===== src/rtl/lif_sched_pkg.sv =====
// Shared types, Q16.16 defaults and arithmetic helpers for the LIF array scheduler.
// Refractory support is enabled by defining LIF_SCHED_REFRAC_EN.
package lif_sched_pkg;

    typedef enum logic [1:0] {
        IDLE   = 2'd0,
        UPDATE = 2'd1,
        DONE   = 2'd2
    } sched_state_t;

    localparam int          DEF_NUM_NEURONS   = 8;
    localparam int          DEF_IN_WIDTH      = 32;
    localparam logic [31:0] DEF_VTH           = 32'h0000fc93;
    localparam logic [31:0] DEF_LEAK          = 32'h00002000;
    localparam logic [31:0] DEF_WEIGHT        = 32'h00002000;
    localparam int          DEF_REFRAC_FRAMES = 1;
    localparam logic [31:0] V_MAX             = 32'h7fffffff;

    function automatic logic [31:0] popcount(input logic [31:0] bits);
        logic [31:0] n;
        n = '0;
        for (int i = 0; i < 32; i++) begin
            n = n + {31'b0, bits[i]};
        end
        return n;
    endfunction

    // Both operands are non-negative, so a 33-bit sum cannot wrap.
    function automatic logic [31:0] sat_add(input logic [31:0] v, input logic [31:0] a);
        logic [32:0] s;
        s = {1'b0, v} + {1'b0, a};
        if (s > {1'b0, V_MAX}) begin
            return V_MAX;
        end
        return s[31:0];
    endfunction

endpackage


===== src/rtl/lif_update_unit.sv =====
// Combinational single-neuron LIF step: integrate or leak, threshold, refractory hold.
// Refractory input is tied to zero by the scheduler unless LIF_SCHED_REFRAC_EN is defined.
module lif_update_unit
    import lif_sched_pkg::*;
#(
    parameter int          BPN           = 4,
    parameter logic [31:0] VTH           = DEF_VTH,
    parameter logic [31:0] LEAK          = DEF_LEAK,
    parameter logic [31:0] WEIGHT        = DEF_WEIGHT,
    parameter int          REFRAC_FRAMES = DEF_REFRAC_FRAMES
) (
    input  logic [31:0]    v,
    input  logic [BPN-1:0] bits,
    input  logic [3:0]     refrac_cnt,
    output logic [31:0]    v_next,
    output logic           spike,
    output logic [3:0]     refrac_next
);

    logic [31:0] bits_ext;
    logic [31:0] a;
    logic [31:0] v_leak;
    logic [31:0] v_int;

    always_comb begin
        bits_ext    = 32'(bits);
        a           = popcount(bits_ext) * WEIGHT;
        v_leak      = v - LEAK;
        v_int       = v;
        v_next      = '0;
        spike       = 1'b0;
        refrac_next = '0;

        if ($signed(a) > 0) begin
            v_int = sat_add(v, a);
        end else if ($signed(v) > 0) begin
            v_int = ($signed(v_leak) < 0) ? '0 : v_leak;
        end

        if (refrac_cnt != 4'd0) begin
            refrac_next = refrac_cnt - 4'd1;
        end else if ($signed(v_int) >= $signed(VTH)) begin
            spike       = 1'b1;
            refrac_next = 4'(REFRAC_FRAMES);
        end else begin
            v_next = v_int;
        end
    end

endmodule


===== src/rtl/lif_array_scheduler.sv =====
// Time-multiplexed LIF controller: one shared update datapath sweeps NUM_NEURONS membranes per frame.
// Define LIF_SCHED_REFRAC_EN to add per-neuron refractory counters.
//
// state  | meaning
// IDLE   | waiting for start; accepts a frame and clears the spike accumulator
// UPDATE | updates neuron idx, one per clock
// DONE   | publishes spike_vec with a done pulse, drops busy
module lif_array_scheduler
    import lif_sched_pkg::*;
#(
    parameter int          NUM_NEURONS   = DEF_NUM_NEURONS,
    parameter int          IN_WIDTH      = DEF_IN_WIDTH,
    parameter logic [31:0] VTH           = DEF_VTH,
    parameter logic [31:0] LEAK          = DEF_LEAK,
    parameter logic [31:0] WEIGHT        = DEF_WEIGHT,
    parameter int          REFRAC_FRAMES = DEF_REFRAC_FRAMES
) (
    input  logic                           clk,
    input  logic                           reset,
    input  logic                           start,
    input  logic [IN_WIDTH-1:0]            bitstream_in,
    output logic                           busy,
    output logic                           done,
    output logic [NUM_NEURONS-1:0]         spike_vec,
    output logic                           overrun,
    input  logic [$clog2(NUM_NEURONS)-1:0] v_rd_addr,
    output logic [31:0]                    v_rd_data
);

    localparam int BPN   = IN_WIDTH / NUM_NEURONS;
    localparam int IDX_W = $clog2(NUM_NEURONS);

    sched_state_t           state;
    logic [IDX_W-1:0]       idx;
    logic [IN_WIDTH-1:0]    frame_q;
    logic [NUM_NEURONS-1:0] acc;
    logic [31:0]            membrane [NUM_NEURONS];

    logic [BPN-1:0] cur_bits;
    logic [31:0]    cur_v;
    logic [3:0]     cur_refrac;
    logic [31:0]    v_next;
    logic           spike;
    logic [3:0]     refrac_next;

    assign cur_bits  = frame_q[int'(idx)*BPN +: BPN];
    assign cur_v     = membrane[idx];
    assign v_rd_data = membrane[v_rd_addr];

`ifdef LIF_SCHED_REFRAC_EN
    logic [3:0] refrac_q [NUM_NEURONS];
    assign cur_refrac = refrac_q[idx];
`else
    logic refrac_unused;
    assign cur_refrac    = 4'd0;
    assign refrac_unused = ^refrac_next;
`endif

    lif_update_unit #(
        .BPN           (BPN),
        .VTH           (VTH),
        .LEAK          (LEAK),
        .WEIGHT        (WEIGHT),
        .REFRAC_FRAMES (REFRAC_FRAMES)
    ) u_update (
        .v           (cur_v),
        .bits        (cur_bits),
        .refrac_cnt  (cur_refrac),
        .v_next      (v_next),
        .spike       (spike),
        .refrac_next (refrac_next)
    );

    always_ff @(posedge clk or posedge reset) begin
        if (reset) begin
            state     <= IDLE;
            idx       <= '0;
            frame_q   <= '0;
            acc       <= '0;
            busy      <= 1'b0;
            done      <= 1'b0;
            spike_vec <= '0;
            overrun   <= 1'b0;
            for (int i = 0; i < NUM_NEURONS; i++) begin
                membrane[i] <= '0;
`ifdef LIF_SCHED_REFRAC_EN
                refrac_q[i] <= '0;
`endif
            end
        end else begin
            done <= 1'b0;
            if (start && (state != IDLE)) begin
                overrun <= 1'b1;
            end
            case (state)
                IDLE: begin
                    if (start) begin
                        frame_q <= bitstream_in;
                        idx     <= '0;
                        acc     <= '0;
                        busy    <= 1'b1;
                        state   <= UPDATE;
                    end
                end
                UPDATE: begin
                    membrane[idx] <= v_next;
                    acc[idx]      <= spike;
`ifdef LIF_SCHED_REFRAC_EN
                    refrac_q[idx] <= refrac_next;
`endif
                    if (idx == IDX_W'(NUM_NEURONS - 1)) begin
                        state <= DONE;
                    end else begin
                        idx <= idx + IDX_W'(1);
                    end
                end
                DONE: begin
                    done      <= 1'b1;
                    spike_vec <= acc;
                    busy      <= 1'b0;
                    state     <= IDLE;
                end
                default: state <= IDLE;
            endcase
        end
    end

endmodule

===== config.mk =====
export PLATFORM = asap7
export DESIGN_NAME = lif_array_scheduler
export DESIGN_NICKNAME = d
export VERILOG_FILES = /design/src/rtl/lif_sched_pkg.sv /design/src/rtl/lif_update_unit.sv /design/src/rtl/lif_array_scheduler.sv
export SDC_FILE = /design/constraint.sdc
export NUM_CORES = 1
export LEC_CHECK = 0
export ABC_AREA = 0
export BUFFER_PORTS_ARGS = -buffer_cell BUFx2_ASAP7_75t_R
export CAP_MARGIN = 20
export CORE_MARGIN = 2
export CORE_UTILIZATION = 45
export CORNER = TC
export DETAILED_ROUTE_END_ITERATION = 10
export GPL_ROUTABILITY_DRIVEN = 0
export HOLD_SLACK_MARGIN = 2.0
export PLACE_DENSITY = 0.69
export SLEW_MARGIN = 10
export SYNTH_ARGS = -nofsm -noshare
export SYNTH_HDL_FRONTEND = slang
export SYNTH_SLANG_ARGS = --single-unit

===== constraint.sdc =====
# times in ps, capacitances in fF
create_clock -name clk -period 1120 [get_ports clk]
set_clock_uncertainty 10 [all_clocks]
set_input_delay 224 -clock clk [delete_from_list [all_inputs] [get_ports clk]]
set_output_delay 224 -clock clk [all_outputs]
set_load 3 [all_outputs]

Word-level counts from Yosys, hierarchy flattened
Cells that the tools add are included.
{ "word_totals": {"ff_bits": 312, "latchBits": 0, "mem_bits_rw": 0, "mem_bits_ro": 0, "output_inout_bits": 43, "wordCells": 85, "memories": 0} }
{ "classes": {"add_sub_neg": 6, "n_mul": 0, "div": 0, "magnitude_cmp": 10, "eq_ne": 6, "n_shift": 1, "mux": 32, "bitwise": 2, "n_reduce_logical": 12} }
{ "op_table": {"columns": ["operator", "n"], "rows": [
  ["32-bit two-way mux", 11],
  ["256-bit bitwise mux", 1],
  ["32-bit binary-select mux with 3-bit select", 2],
  ["32-bit demux with 3-bit select", 1],
  ["32-bit by 1-bit > comparator with 1-bit output, second input constant", 2],
  ["19-bit by 1-bit adder with 19-bit output", 2],
  ["32-bit by 32-bit adder with 33-bit output", 1],
  ["33-bit by 31-bit > comparator with 1-bit output, second input constant", 1],
  ["32-bit by 17-bit greater-or-equal comparator with 1-bit output, second input constant", 1],
  ["32-bit by 1-bit < comparator with 1-bit output, second input constant", 1],
  ["32-bit by 6-bit variable part select with 4-bit output", 1],
  ["32-bit by 14-bit subtractor with 32-bit output, second input constant", 1],
  ["8-bit case mux with 2 select lines", 1],
  ["8-bit bitwise mux", 1],
  ["4-bit greater-or-equal comparator, second input constant", 2],
  ["8-bit two-way mux", 1],
  ["3-bit NOT with 4-bit output", 2],
  ["2-bit AND reduction", 4],
  ["1-bit two-way mux", 6],
  ["3-bit two-way mux", 2],
  ["2-bit inequality test, second input constant", 3],
  ["3-bit case mux with 2 select lines", 1],
  ["2-bit nonzero test", 3],
  ["3-bit by 4-bit < comparator with 1-bit output, second input constant", 1],
  ["14 further kinds", 17]
]} }

Logic depth before layout (Yosys ltp)
Gate-level depths: netlist (run 1).
{ "depth": {"word_depth": 14, "ltp_mapped": 27, "mapped_depth_nobuf": 18} }

Cells and area by module
Synthesis (run 1) repeated with hierarchy kept, for this count alone.
{ "hier_totals": {"hier_cells": 2273, "hier_area_um2": 302.462} }
{ "modules_own_cells": {"columns": ["module", "n_inst", "cells_each", "area_per_inst_um2", "seq_area_each_um2"], "rows": [
  ["lif_array_scheduler", 1, 1958, 269.132, 118.273],
  ["lif_update_unit", 1, 315, 33.330, 0.000]
]} }

Least setup slack after synthesis (run 1)
Ideal clock, no wire load.
{ "synth_timing": {"kind": "register to register", "from": "reg idx[1]", "to": "reg membrane[178] (netlist bit)", "setup_time_ps": 28.4, "arrival_ps": 897.5, "t_required_ps": 1081.6, "slack_ps": 184.1, "path_stages_with_launch": 28, "period_less_slack_ps": 935.9, "path_cell_list": "DFFASRHQNx1 > BUFx6f > BUFx3 > BUFx2 > BUFx2 > AND2x2 > AO21x1 > OA222x2 > AND2x2 > AO21x1 > FAx1 > INVx1 > AND3x1 > OA21x2 > BUFx2 > AO221x1 > BUFx3 > BUFx3 > AND3x1 > XNOR2x2 > AO21x1 > OR5x1 > OR5x1 > BUFx3 > AND2x2 > BUFx6f > BUFx4f > OAI22x1"} }
{ "synth_via": {"elab_chain_cells": 13, "word_cells_on_any_way": 28, "cone_classes": "5 x add/sub; 7 x order compare; 1 x shift; 13 x mux; 1 x bitwise; 1 x reduce/logical"} }
{ "synth_rtl": {"columns": ["item", "line", "text"], "rows": [
  ["from (decl)", "lif_array_scheduler.sv:34", "logic [IDX_W-1:0] idx;"],
  ["from (signal assigned)", "lif_array_scheduler.sv:114", "idx <= idx + IDX_W'(1);"],
  ["32-bit by 6-bit variable part select with 4-bit output / 3-bit NOT with 4-bit output (equally long branches)", "lif_array_scheduler.sv:46, lif_array_scheduler.sv:47, lif_array_scheduler.sv:106", null],
  ["1-bit by 1-bit adder with 2-bit output / 32-bit binary-select mux with 3-bit select (equally long branches)", "lif_sched_pkg.sv:23, lif_array_scheduler.sv:47", null],
  ["19-bit by 1-bit adder with 19-bit output / 32-bit two-way mux (equally long branches) (2 in a row)", "lif_sched_pkg.sv:23, lif_array_scheduler.sv:47", null],
  ["32-bit by 32-bit adder with 33-bit output", "lif_sched_pkg.sv:31", "s = {1'b0, v} + {1'b0, a};"],
  ["33-bit by 31-bit > comparator with 1-bit output", "lif_sched_pkg.sv:32", "if (s > {1'b0, V_MAX}) begin"],
  ["1-bit two-way mux", "lif_sched_pkg.sv:32", null],
  ["1-bit two-way mux", "lif_update_unit.sv:34", "if ($signed(a) > 0) begin"],
  ["32-bit two-way mux", "lif_sched_pkg.sv:35", "return s[31:0];"],
  ["32-bit two-way mux", "lif_update_unit.sv:34", null],
  ["32-bit by 17-bit greater-or-equal comparator with 1-bit output", "lif_update_unit.sv:42", "end else if ($signed(v_int) >= $signed(VTH)) begin"],
  ["32-bit two-way mux", "lif_update_unit.sv:42", null],
  ["256-bit bitwise mux *", "lif_array_scheduler.sv:106", "membrane[idx] <= v_next;"],
  ["to (signal, indexed assignment)", "lif_array_scheduler.sv:106", null],
  ["to (decl)", "lif_array_scheduler.sv:37", "logic [31:0] membrane [NUM_NEURONS];"]
]} }
Mark *: on every way between the ends. The rest lies on a longest branch, timed or not. The select of a mux whose other input is x is not followed.
A chain may end at the register's enable or synchronous reset.

Worst setup path after layout (run 1)
{ "layout_timing": {"from": "reg idx[1]", "to": "reg membrane[228] (netlist bit)"} }
The elaborated chain is that of the path after synthesis.

==> results of run 1 <==
==> where the power goes <==
group          switching, W  total, W  internal [W]  leakage (nW)
Clock              0.000119  0.000261      0.000142          11.8
Combinational      0.000819   0.00132      0.000499           180
Sequential        0.0000477  0.000362      0.000314          46.1
Total              0.000986   0.00194      0.000955           238
==> routing by layer <==
metal / global-route usage / share of wire
M5: 0.0165 / 0.024
M2: 0.267 / 0.33
M3: 0.234 / 0.50
M7: 0 / 0
M4: 0.0266 / 0.15
M6: 0 / 0.00044
==> area by class of cell <==
type,count,area [sq um]
well taps,241,7.03
inverters,203,8.98
repair buffers,125,11.2
multi-input cells,1627,168
fillers,3512,346
tie cells,312,13.6
flip-flops and latches,312,118
clock inverters,1,0.102
clock buffers,32,7.71
==> worst max-delay path, cell delays in order (launching register included) <==
cell and delay (ps):
DFFASRHQNx1 69, BUFx6f 39, BUFx6f 68, OA211x2 73
OR4x1 55, AND2x2 34, OR5x1 57, OR4x1 58
OR4x2 78, AND2x2 39, AO32x1 31, AND5x1 27
OR5x1 76, AND2x2 78, BUFx6f 54, OAI22x1 27
==> cells in the mapped netlist (2+ instances only) <==
master         n  share of area
OA211x2      166          0.062
AO31x2         3         0.0022
AO21x1       237          0.067
NAND2x1      298          0.084
XNOR2x2       16         0.0082
OR2x2         17         0.0048
OA21x2       110          0.036
XOR2x2         3         0.0015
NOR3x1        10         0.0052
NOR2x1        75          0.021
AND2x2       174          0.049
AO22x1        46          0.019
AOI211x1       9         0.0051
AND4x1        21         0.0069
AOI22x1       14         0.0066
BUFx6f         5         0.0023
OAI21x1       58          0.022
AND3x1        62          0.017
BUFx2        178          0.042
AO22x2         2        0.00094
AO32x1        74          0.028
AOI221x1      12         0.0079
AO221x1       19         0.0089
FAx1           2         0.0013
AND5x1        13         0.0049
BUFx4f         5         0.0019
OA31x2         5         0.0035
OR3x1         71          0.020
OR5x1         11         0.0041
DFFASRHQNx1  312           0.38
OAI22x1       43          0.020
BUFx3         23         0.0065
OR4x1         32          0.010
INVx1        202          0.028
NAND3x1        6         0.0031
OA222x2        2         0.0011
AOI21x1       11         0.0041
==> path summary, 6_finish.rpt <==
path | end | slack [ps]
worst max-delay path | membrane[228]$_DFFE_PP0P_ | 79
worst min-delay path | membrane[148]$_DFFE_PP0P_ | 48
worst max register to register | membrane[228]$_DFFE_PP0P_ | 79
worst min register to register | membrane[148]$_DFFE_PP0P_ | 48
max in group asynchronous | spike_vec[2]$_DFFE_PP0P_ | 749
min in group asynchronous | frame_q[18]$_DFFE_PP0P_ | 140
==> kinds of logic after synthesis <==
family | Yosys count
other | 1
XOR/XNOR | 20
AO/OA/AOI/OAI | 813
buffers and inverters | 415
adder cells (fa/ha/maj) | 2
AND/OR/NAND/NOR | 792
flip-flops | 312
==> placed cells by master, fill, tap and decap left out, types with 5 or more instances in the layout <==
cell,synthesis,final
AOI221x1,12,12
AO22x1,46,46
NOR3x1,10,10
TIEHIx1,1,312
OA211x2,166,166
BUFx6f,5,9
XNOR2x2,16,16
AO21x1,237,237
AND5x1,13,13
NAND3x1,6,6
AOI21x1,11,11
OR4x1,32,32
AO32x1,74,74
INVx1,202,198
AO221x1,19,19
OAI21x1,58,58
OA31x2,5,5
BUFx8,0,10
AND4x1,21,21
BUFx2,178,81
OR2x2,17,17
DFFASRHQNx1,312,312
AND2x2,174,174
AND3x1,62,62
OA21x2,110,110
BUFx3,23,34
OR3x1,71,71
NAND2x1,298,298
BUFx16f,0,16
AOI211x1,9,9
OR5x1,11,11
NOR2x1,75,75
AOI22x1,14,14
OAI22x1,43,43
==> registers in the layout, summed over array words and instances (netlist names) <==
signal	count
busy	1
frame_q	32
spike_vec	8
idx	3
overrun	1
acc	8
done	1
membrane	256
state	2
==> stage by stage <==
stage	hold slack, ps	utilization
floorplan	45.1	-
global placement	46.7	0.479
detailed placement	47.6	0.479
CTS	47.2	0.490
global route	48.7	0.492
finish	47.8	0.492
==> results.toml, run 1 <==
[outcome]
outcome = "completed"

[setup_path]
worst_ep_required_time_ps = 1176
start_kind = "flop"
r2r-start = "idx[1]$_DFFE_PP0P_"
critPathKind = "reg -> reg"
cp.arrival_ps = 1097
critPathLaunch = "idx[1]$_DFFE_PP0P_"
r2r_cells = 15
crit_fanout = 88
cp-end-kind = "flop"

[logic_synthesis]
synth_comb_area_leader = "compound AO/OA/AOI/OAI gates"
synth-simple-area-share = 0.231
avgSynthCellArea_sq_um = 0.132
synthDistinctLibCells = 45
netlist_area_sq_um = 311
synth_xor_area_frac = 0.0104
ys_seq_area_frac = 0.380
synthCells = 2355
synth_ff_type = "DFFASRHQNx1"
async_reset_ff_frac = 1.00
yosysWarningCount = 1
synth_compound_area_frac = 0.295
yosys_register_bits = 312
synthAdderAreaFrac = 0.00131

[power]
powerDensity_nw_per_um2 = 5810
leakage_nw = 238
ir_drop_mv = 2.70
p_total_w = 0.00194

[clock_tree]
clk_latency_ps = 96
clockRootBuffer = "BUFx8"
cts_setup_buffers = 0
clockBufferDepth = 3
cts.sinks = 312
numCtsBuffers = 19
tritoncts = "built"
postCtsHoldBufs = 0
cts_resized = 0
path_clk_slew_ps = 18
h-tree-depth = 1

[sta]
min_period_ps = 1041
post-route-period-util = 0.930
layout_setup_ws_ps = 78.8
tns_ps = 0
finalSetupViolCount = 0
final_max_slew_viol_count = 0
worstMarginPinSlew_ps = 257
slew_headroom = 0.198
max_freq_mhz = 960
rsz0062_at_grt = "no"
hold_viol = 0

[global_routing]
grt_pass1_wl_mm = 13.1
gr-total-overflow = 0
grt_util_all_layers = 0.112
grt_max_degree = 168
grt_pass1_vias = 21500

[hold_path]
hold_class = "reg -> reg"
worstHoldStart = "membrane[148]$_DFFE_PP0P_"
hold_depth = 1

[die]
core_area_sq_um = 680
die_area_sq_um = 918
fp-row-count = 96
initial_utilization = 0.458
die_width_um = 30.3
pin_count = 81
die_h_um = 30.3

[run]
maxCapViolations = 0

[detailed_routing]
drc = 0
via_per_inst = 8.91
drt-initial-drc-count = 890
vias = 25400
wire_per_inst_um = 3.16
postRouteAntennaNets = 0
m3_length_mm = 4.49
dr_wl_m4_mm = 1.35
dr.pass1.iters = 4
wl_mm = 9.02
wl_m2_mm = 2.96

[final_layout]
insertedDiodeCount = 0
postLayoutCellArea_sq_um = 334
fin_nets = 2640
post_route_cells_drive_above_1_share = 0.255
area_growth_pct = 7.43
stdcell_count = 2853

[place]
placed_area_sq_um = 326
dpl.hpwl_mm = 5.58
pre_cts_ws_ps = 117
post-place-cells = 2818
io_buffers = 80
Note: power is estimated with default switching activity, not from simulation.
==> run 2, diff against run 1 <==
--- a/config.mk
+++ b/config.mk
@@ -18,4 +18,6 @@
 export SLEW_MARGIN = 10
 export SYNTH_ARGS = -nofsm -noshare
 export SYNTH_HDL_FRONTEND = slang
+export SYNTH_HIERARCHICAL = 1
+export SYNTH_MINIMUM_KEEP_SIZE = 0
 export SYNTH_SLANG_ARGS = --single-unit
==> results.toml, run 2 <==
[power]
p_total_w = 0.00268
switching_share = 0.421
p_switching_w = 0.00113
clkPwrFrac = 0.093
ir_drop_mv = 3.57
power_frac_comb = 0.620
seq_power_share = 0.287
leakage_nw = 209
power.internal_w = 0.00155
powerDensity_nw_per_um2 = 8280

[clock_tree]
clockBufferDepth = 3
cts_setup_buffers = 0
clk_latency_ps = 91
cts.sinks = 312
cts_resized = 0
h-tree-depth = 1
postCtsHoldBufs = 0
clockRootBuffer = "BUFx8"
path_clk_slew_ps = 19
tritoncts = "built"
numCtsBuffers = 19

[sta]
post-route-period-util = 0.954
slew_headroom = 0.160
final_max_slew_viol_count = 0
min_period_ps = 1068
timing.hold.ws_ps = 57.1
tns_ps = 0
finalSetupViolCount = 0
max_freq_mhz = 936
worstMarginPinSlew_ps = 269
hold_viol = 0
layout_setup_ws_ps = 51.9
rsz0062_at_grt = "no"

[detailed_routing]
drc = 0
wire_per_inst_um = 2.75
dr.pass1.iters = 4
postRouteAntennaNets = 0
via_per_inst = 8.17
drt-initial-drc-count = 595
wl_mm = 7.60
vias = 22600

[setup_path]
r2r-start = "idx[1]$_DFFE_PP0P_"
crit_buf_inv = 3
cp-end-kind = "flop"
r2r_cells = 19
cp_cell_sequence = "INVx2 -> NAND2x1 -> OA222x2 -> AOI22x1 -> FAx1 -> INVx1 -> AND2x2 -> FAx1 -> INVx1 -> AO31x2 -> AO31x2 -> AND2x2 -> AO21x1 -> NOR2x1 -> AND5x2 -> AND4x2 -> OA211x2 -> OR2x2 -> OA21x2"
cpMaxStageDelayCell = "FAx1"
worst_ep_required_time_ps = 1177
start_kind = "flop"
rrSetupSlack_ps = 52
cp.arrival_ps = 1125
cp_top_family = "simple AND/OR/NAND/NOR gates"
cpPeakStageDelay_ps = 161
critPathKind = "reg -> reg"
crit_fanout = 31
regToRegEndpoint = "membrane[0]$_DFFE_PP0P_"

[final_layout]
layout_commonest_cell = "NAND2x1"
layout_common_cells = "NAND2x1, OA21x2, DFFASRHQNx1, TIEHIx1, INVx1"
largest_reg_flops = 256
top_register = "membrane"
area_growth_pct = 7.46
top_regs = "membrane: 256 flops, frame_q: 32 flops"
fin_nets = 2558
fill_cells = 3422
insertedDiodeCount = 0
post_route_cells_drive_above_1_share = 0.340

[die]
pin_count = 81
die_width_um = 29.9
fp-row-count = 95
initial_utilization = 0.456
die_area_sq_um = 893
die_h_um = 29.9
core_area_sq_um = 662

[place]
io_buffers = 80
dpl.hpwl_mm = 4.60
pre_cts_ws_ps = 72.2

[global_routing]
gr-total-overflow = 0
grt_max_degree = 106
grt_util_all_layers = 0.0983
grt_pass1_vias = 19700
grt_pass1_wl_mm = 11.4

[logic_synthesis]
netlist_area_sq_um = 302
avgSynthCellArea_sq_um = 0.133
yosysWarningCount = 33
synthCells = 2264

[outcome]
outcome = "completed"

[hold_path]
hold_class = "reg -> reg"
hold_depth = 2
worstHoldStart = "acc[5]$_DFFE_PP0P_"
min_to = "spike_vec[5]$_DFFE_PP0P_"

[run]
maxCapViolations = 0
==> run 2: changes by cell type in the layout (fill, tap and decap cells not counted), moves of 43 or more <==
cell / change
OA21x2: +273
AND2x2: -118
AO21x1: -99
OAI22x1: -43
NAND2x1: +139
AO22x1: -44
AO32x1: -62
==> run 2: tightest hold or removal path: stages, from the launching register on <==
cell	delay [ps]
DFFASRHQNx1	61
NAND2x1	11
OA21x2	16
==> run 2: how the worst max path moves through the flow <==
stage	from	to	slack (ps)	cells after the start
final	idx[1]$_DFFE_PP0P_	membrane[0]$_DFFE_PP0P_	52	19
after detailed placement	idx[1]$_DFFE_PP0P_	membrane[0]$_DFFE_PP0P_	72	19
after global routing	idx[1]$_DFFE_PP0P_	membrane[0]$_DFFE_PP0P_	21	19
after floorplan	reset	acc[0]$_DFFE_PP0P_	21	1
after CTS	idx[1]$_DFFE_PP0P_	membrane[0]$_DFFE_PP0P_	66	19
after global placement	idx[1]$_DFFE_PP0P_	membrane[3]$_DFFE_PP0P_	91	19
==> run 2: final cells by class <==
type | instances | area [sq um] | share of cell area
multi-input cells | 1582 | 160 | 0.494
tie cells | 316 | 13.8 | 0.0426
repair buffers | 114 | 10.0 | 0.0309
well taps | 238 | 6.94 | 0.0214
inverters | 172 | 7.67 | 0.0237
clock buffers | 25 | 6.56 | 0.0202
clock inverters | 8 | 0.758 | 0.00234
flip-flops and latches | 312 | 118 | 0.365
==> run 2: stage by stage <==
step,utilization,cells,instance area (sq um)
6_report,0.490,2767,324
5_1_grt,0.490,2767,324
4_1_cts,0.488,2764,323
3_5_place_dp,0.477,2731,316
3_3_place_gp,0.477,2731,316
2_1_floorplan,-,2578,315
==> run 2: metal layers <==
metal	GRT usage	wire [um]
M2	0.244	2740
M3	0.204	3780
M4	0.0172	965
M5	0.0119	123
M6	0	0
M7	0	0
==> run 2: power by group through the flow <==
stage,registers (W),logic (W),clock network [W]
3_5_place_dp,0.000776,0.00164,0
3_3_place_gp,0.000774,0.00163,0
6_report,0.000771,0.00166,0.000249
2_1_floorplan,0.000754,0.00150,0
5_1_grt,0.000782,0.00173,0.000260
4_1_cts,0.000769,0.00165,0.000249
==> run 3, diff against run 2 <==
--- a/config.mk
+++ b/config.mk
@@ -15,7 +15,7 @@
 export GPL_ROUTABILITY_DRIVEN = 0
 export HOLD_SLACK_MARGIN = 2.0
 export PLACE_DENSITY = 0.69
-export SLEW_MARGIN = 10
+export SLEW_MARGIN = 5
 export SYNTH_ARGS = -nofsm -noshare
 export SYNTH_HDL_FRONTEND = slang
 export SYNTH_HIERARCHICAL = 1
==> constraint.sdc (replaced) <==
# times in ps, capacitances in fF
create_clock -name clk -period 980 [get_ports clk]
set_clock_uncertainty 10 [all_clocks]
set_input_delay 196 -clock clk [delete_from_list [all_inputs] [get_ports clk]]
set_output_delay 196 -clock clk [all_outputs]
set_load 3 [all_outputs]
==> results.toml, run 3 (synthesized netlist as in run 2, its figures left out) <==
[global_routing]
gr-total-overflow = 0
grt_util_all_layers = 0.0992
grt_max_degree = 124
grt_pass1_vias = 19500
grt_pass1_wl_mm = 11.4

[power]
powerDensity_nw_per_um2 = 9480
ir_drop_mv = 4.24
switching_share = 0.422
power.internal_w = 0.00178
leakage_nw = 211
p_switching_w = 0.00130
p_total_w = 0.00308
seq_power_share = 0.284
power_frac_comb = 0.625
clkPwrFrac = 0.090

[setup_path]
cp-end-kind = "flop"
crit_buf_inv = 2
cp.arrival_ps = 998
start_kind = "flop"
critPathKind = "reg -> reg"
cpMaxStageDelayCell = "DFFASRHQNx1"
crit_fanout = 57
cp_top_family = "simple AND/OR/NAND/NOR gates"
worst_ep_required_time_ps = 1037
crit_top_cell = "OR4x1"
cp_cell_sequence = "INVx2 -> BUFx6f -> OA211x2 -> OR4x1 -> OA21x2 -> OR4x1 -> OR4x1 -> OR2x2 -> OR4x1 -> OA21x2 -> AND5x1 -> NAND2x1 -> AND4x2 -> OA211x2 -> OR2x2 -> OA21x2"
cpPeakStageDelay_ps = 103

[detailed_routing]
dr.pass1.iters = 4
drt-initial-drc-count = 597
postRouteAntennaNets = 0
wl_mm = 7.69
vias = 22800
drc = 0
wire_per_inst_um = 2.77
via_per_inst = 8.21

[die]
initial_utilization = 0.456
die_area_sq_um = 893
fp-row-count = 95
pin_count = 81
die_h_um = 29.9
core_area_sq_um = 662
die_width_um = 29.9

[clock_tree]
path_clk_slew_ps = 17
cts_setup_buffers = 0
numCtsBuffers = 19
clockBufferDepth = 3
h-tree-depth = 1
postCtsHoldBufs = 0
cts.sinks = 312
clockRootBuffer = "BUFx8"
cts_resized = 0
clk_latency_ps = 91
tritoncts = "built"

[final_layout]
fin_nets = 2564
stdcell_count = 2772
layout_common_cells = "NAND2x1, OA21x2, DFFASRHQNx1, TIEHIx1, INVx1"
post_route_cells_drive_above_1_share = 0.341
fill_cells = 3375
largest_reg_flops = 256
area_growth_pct = 7.69
layout_commonest_cell = "NAND2x1"
insertedDiodeCount = 0
top_regs = "membrane: 256 flops, frame_q: 32 flops"
final_core_util = 0.491
top_register = "membrane"
postLayoutCellArea_sq_um = 325

[place]
post-place-cells = 2736
io_buffers = 80
placed_area_sq_um = 316
dpl.hpwl_mm = 4.57

[sta]
finalSetupViolCount = 0
slew_headroom = -0.101
max_freq_mhz = 1060
rsz0062_at_grt = "no"
hold_viol = 0
worstMarginPinSlew_ps = 352
min_period_ps = 942
final_max_slew_viol_count = 51
tns_ps = 0
post-route-period-util = 0.961

[run]
maxCapViolations = 0

[hold_path]
hold_class = "reg -> reg"

[outcome]
outcome = "complete, but fails checks"
violations = "max-slew violations"
run 3: cell count changes in the layout (fill, tap and decap cells not counted), sizes merged:
cell	change
BUF	+3
INV	+2
run 3: path summary, 6_finish.rpt:
path	slack, ps	end	start	depth (start not counted)
setup / recovery	38	membrane[7]$_DFFE_PP0P_	idx[0]$_DFFE_PP0P_	16
hold / removal	59	overrun$_DFFE_PP0P_	overrun$_DFFE_PP0P_	2
setup reg to reg	38	membrane[7]$_DFFE_PP0P_	idx[0]$_DFFE_PP0P_	16
hold reg to reg	59	overrun$_DFFE_PP0P_	overrun$_DFFE_PP0P_	2
max in group asynchronous	614	membrane[232]$_DFFE_PP0P_	reset	3
min in group asynchronous	119	frame_q[23]$_DFFE_PP0P_	reset	2
run 3: layer usage:
layer	share of wire	global-route usage	wire (um)
M2	0.36	0.242	2740
M3	0.50	0.207	3860
M4	0.13	0.0195	973
M5	0.015	0.0116	112
M6	0	0	0
M7	0	0	0
run 3: tightest hold or removal path: cells and delay by family, from the launching register on:
kind	cells	cell delay [ps]
buffers and inverters	1	11
AOI/OAI and AO/OA	1	19
DFF	1	53
run 3: per-stage QoR:
step                      hold WS [ps]  setup slack (ps)
after CTS                         59.1              61.8
after global routing              60.9              27.7
after floorplan                   58.0               155
final                             58.6              38.5
after global placement            58.7              70.3
after detailed placement          59.0              69.3
run 3: final cells by class:
type / instances / area, sq um / area share
repair buffers: 120 / 10.9 / 0.0336
flip-flops and latches: 312 / 118 / 0.364
tie cells: 316 / 13.8 / 0.0425
multi-input cells: 1582 / 160 / 0.493
clock inverters: 10 / 0.846 / 0.00260
inverters: 172 / 7.73 / 0.0238
well taps: 238 / 6.94 / 0.0214
clock buffers: 22 / 6.24 / 0.0192
run 3: power by group through the flow:
stage               Sequential (W)  Clock (W)  Combinational [W]
CTS                       0.000875   0.000280            0.00190
global placement          0.000880          0            0.00188
global route              0.000889   0.000292            0.00200
detailed placement        0.000882          0            0.00190
floorplan                 0.000858          0            0.00171
finish                    0.000876   0.000278            0.00193
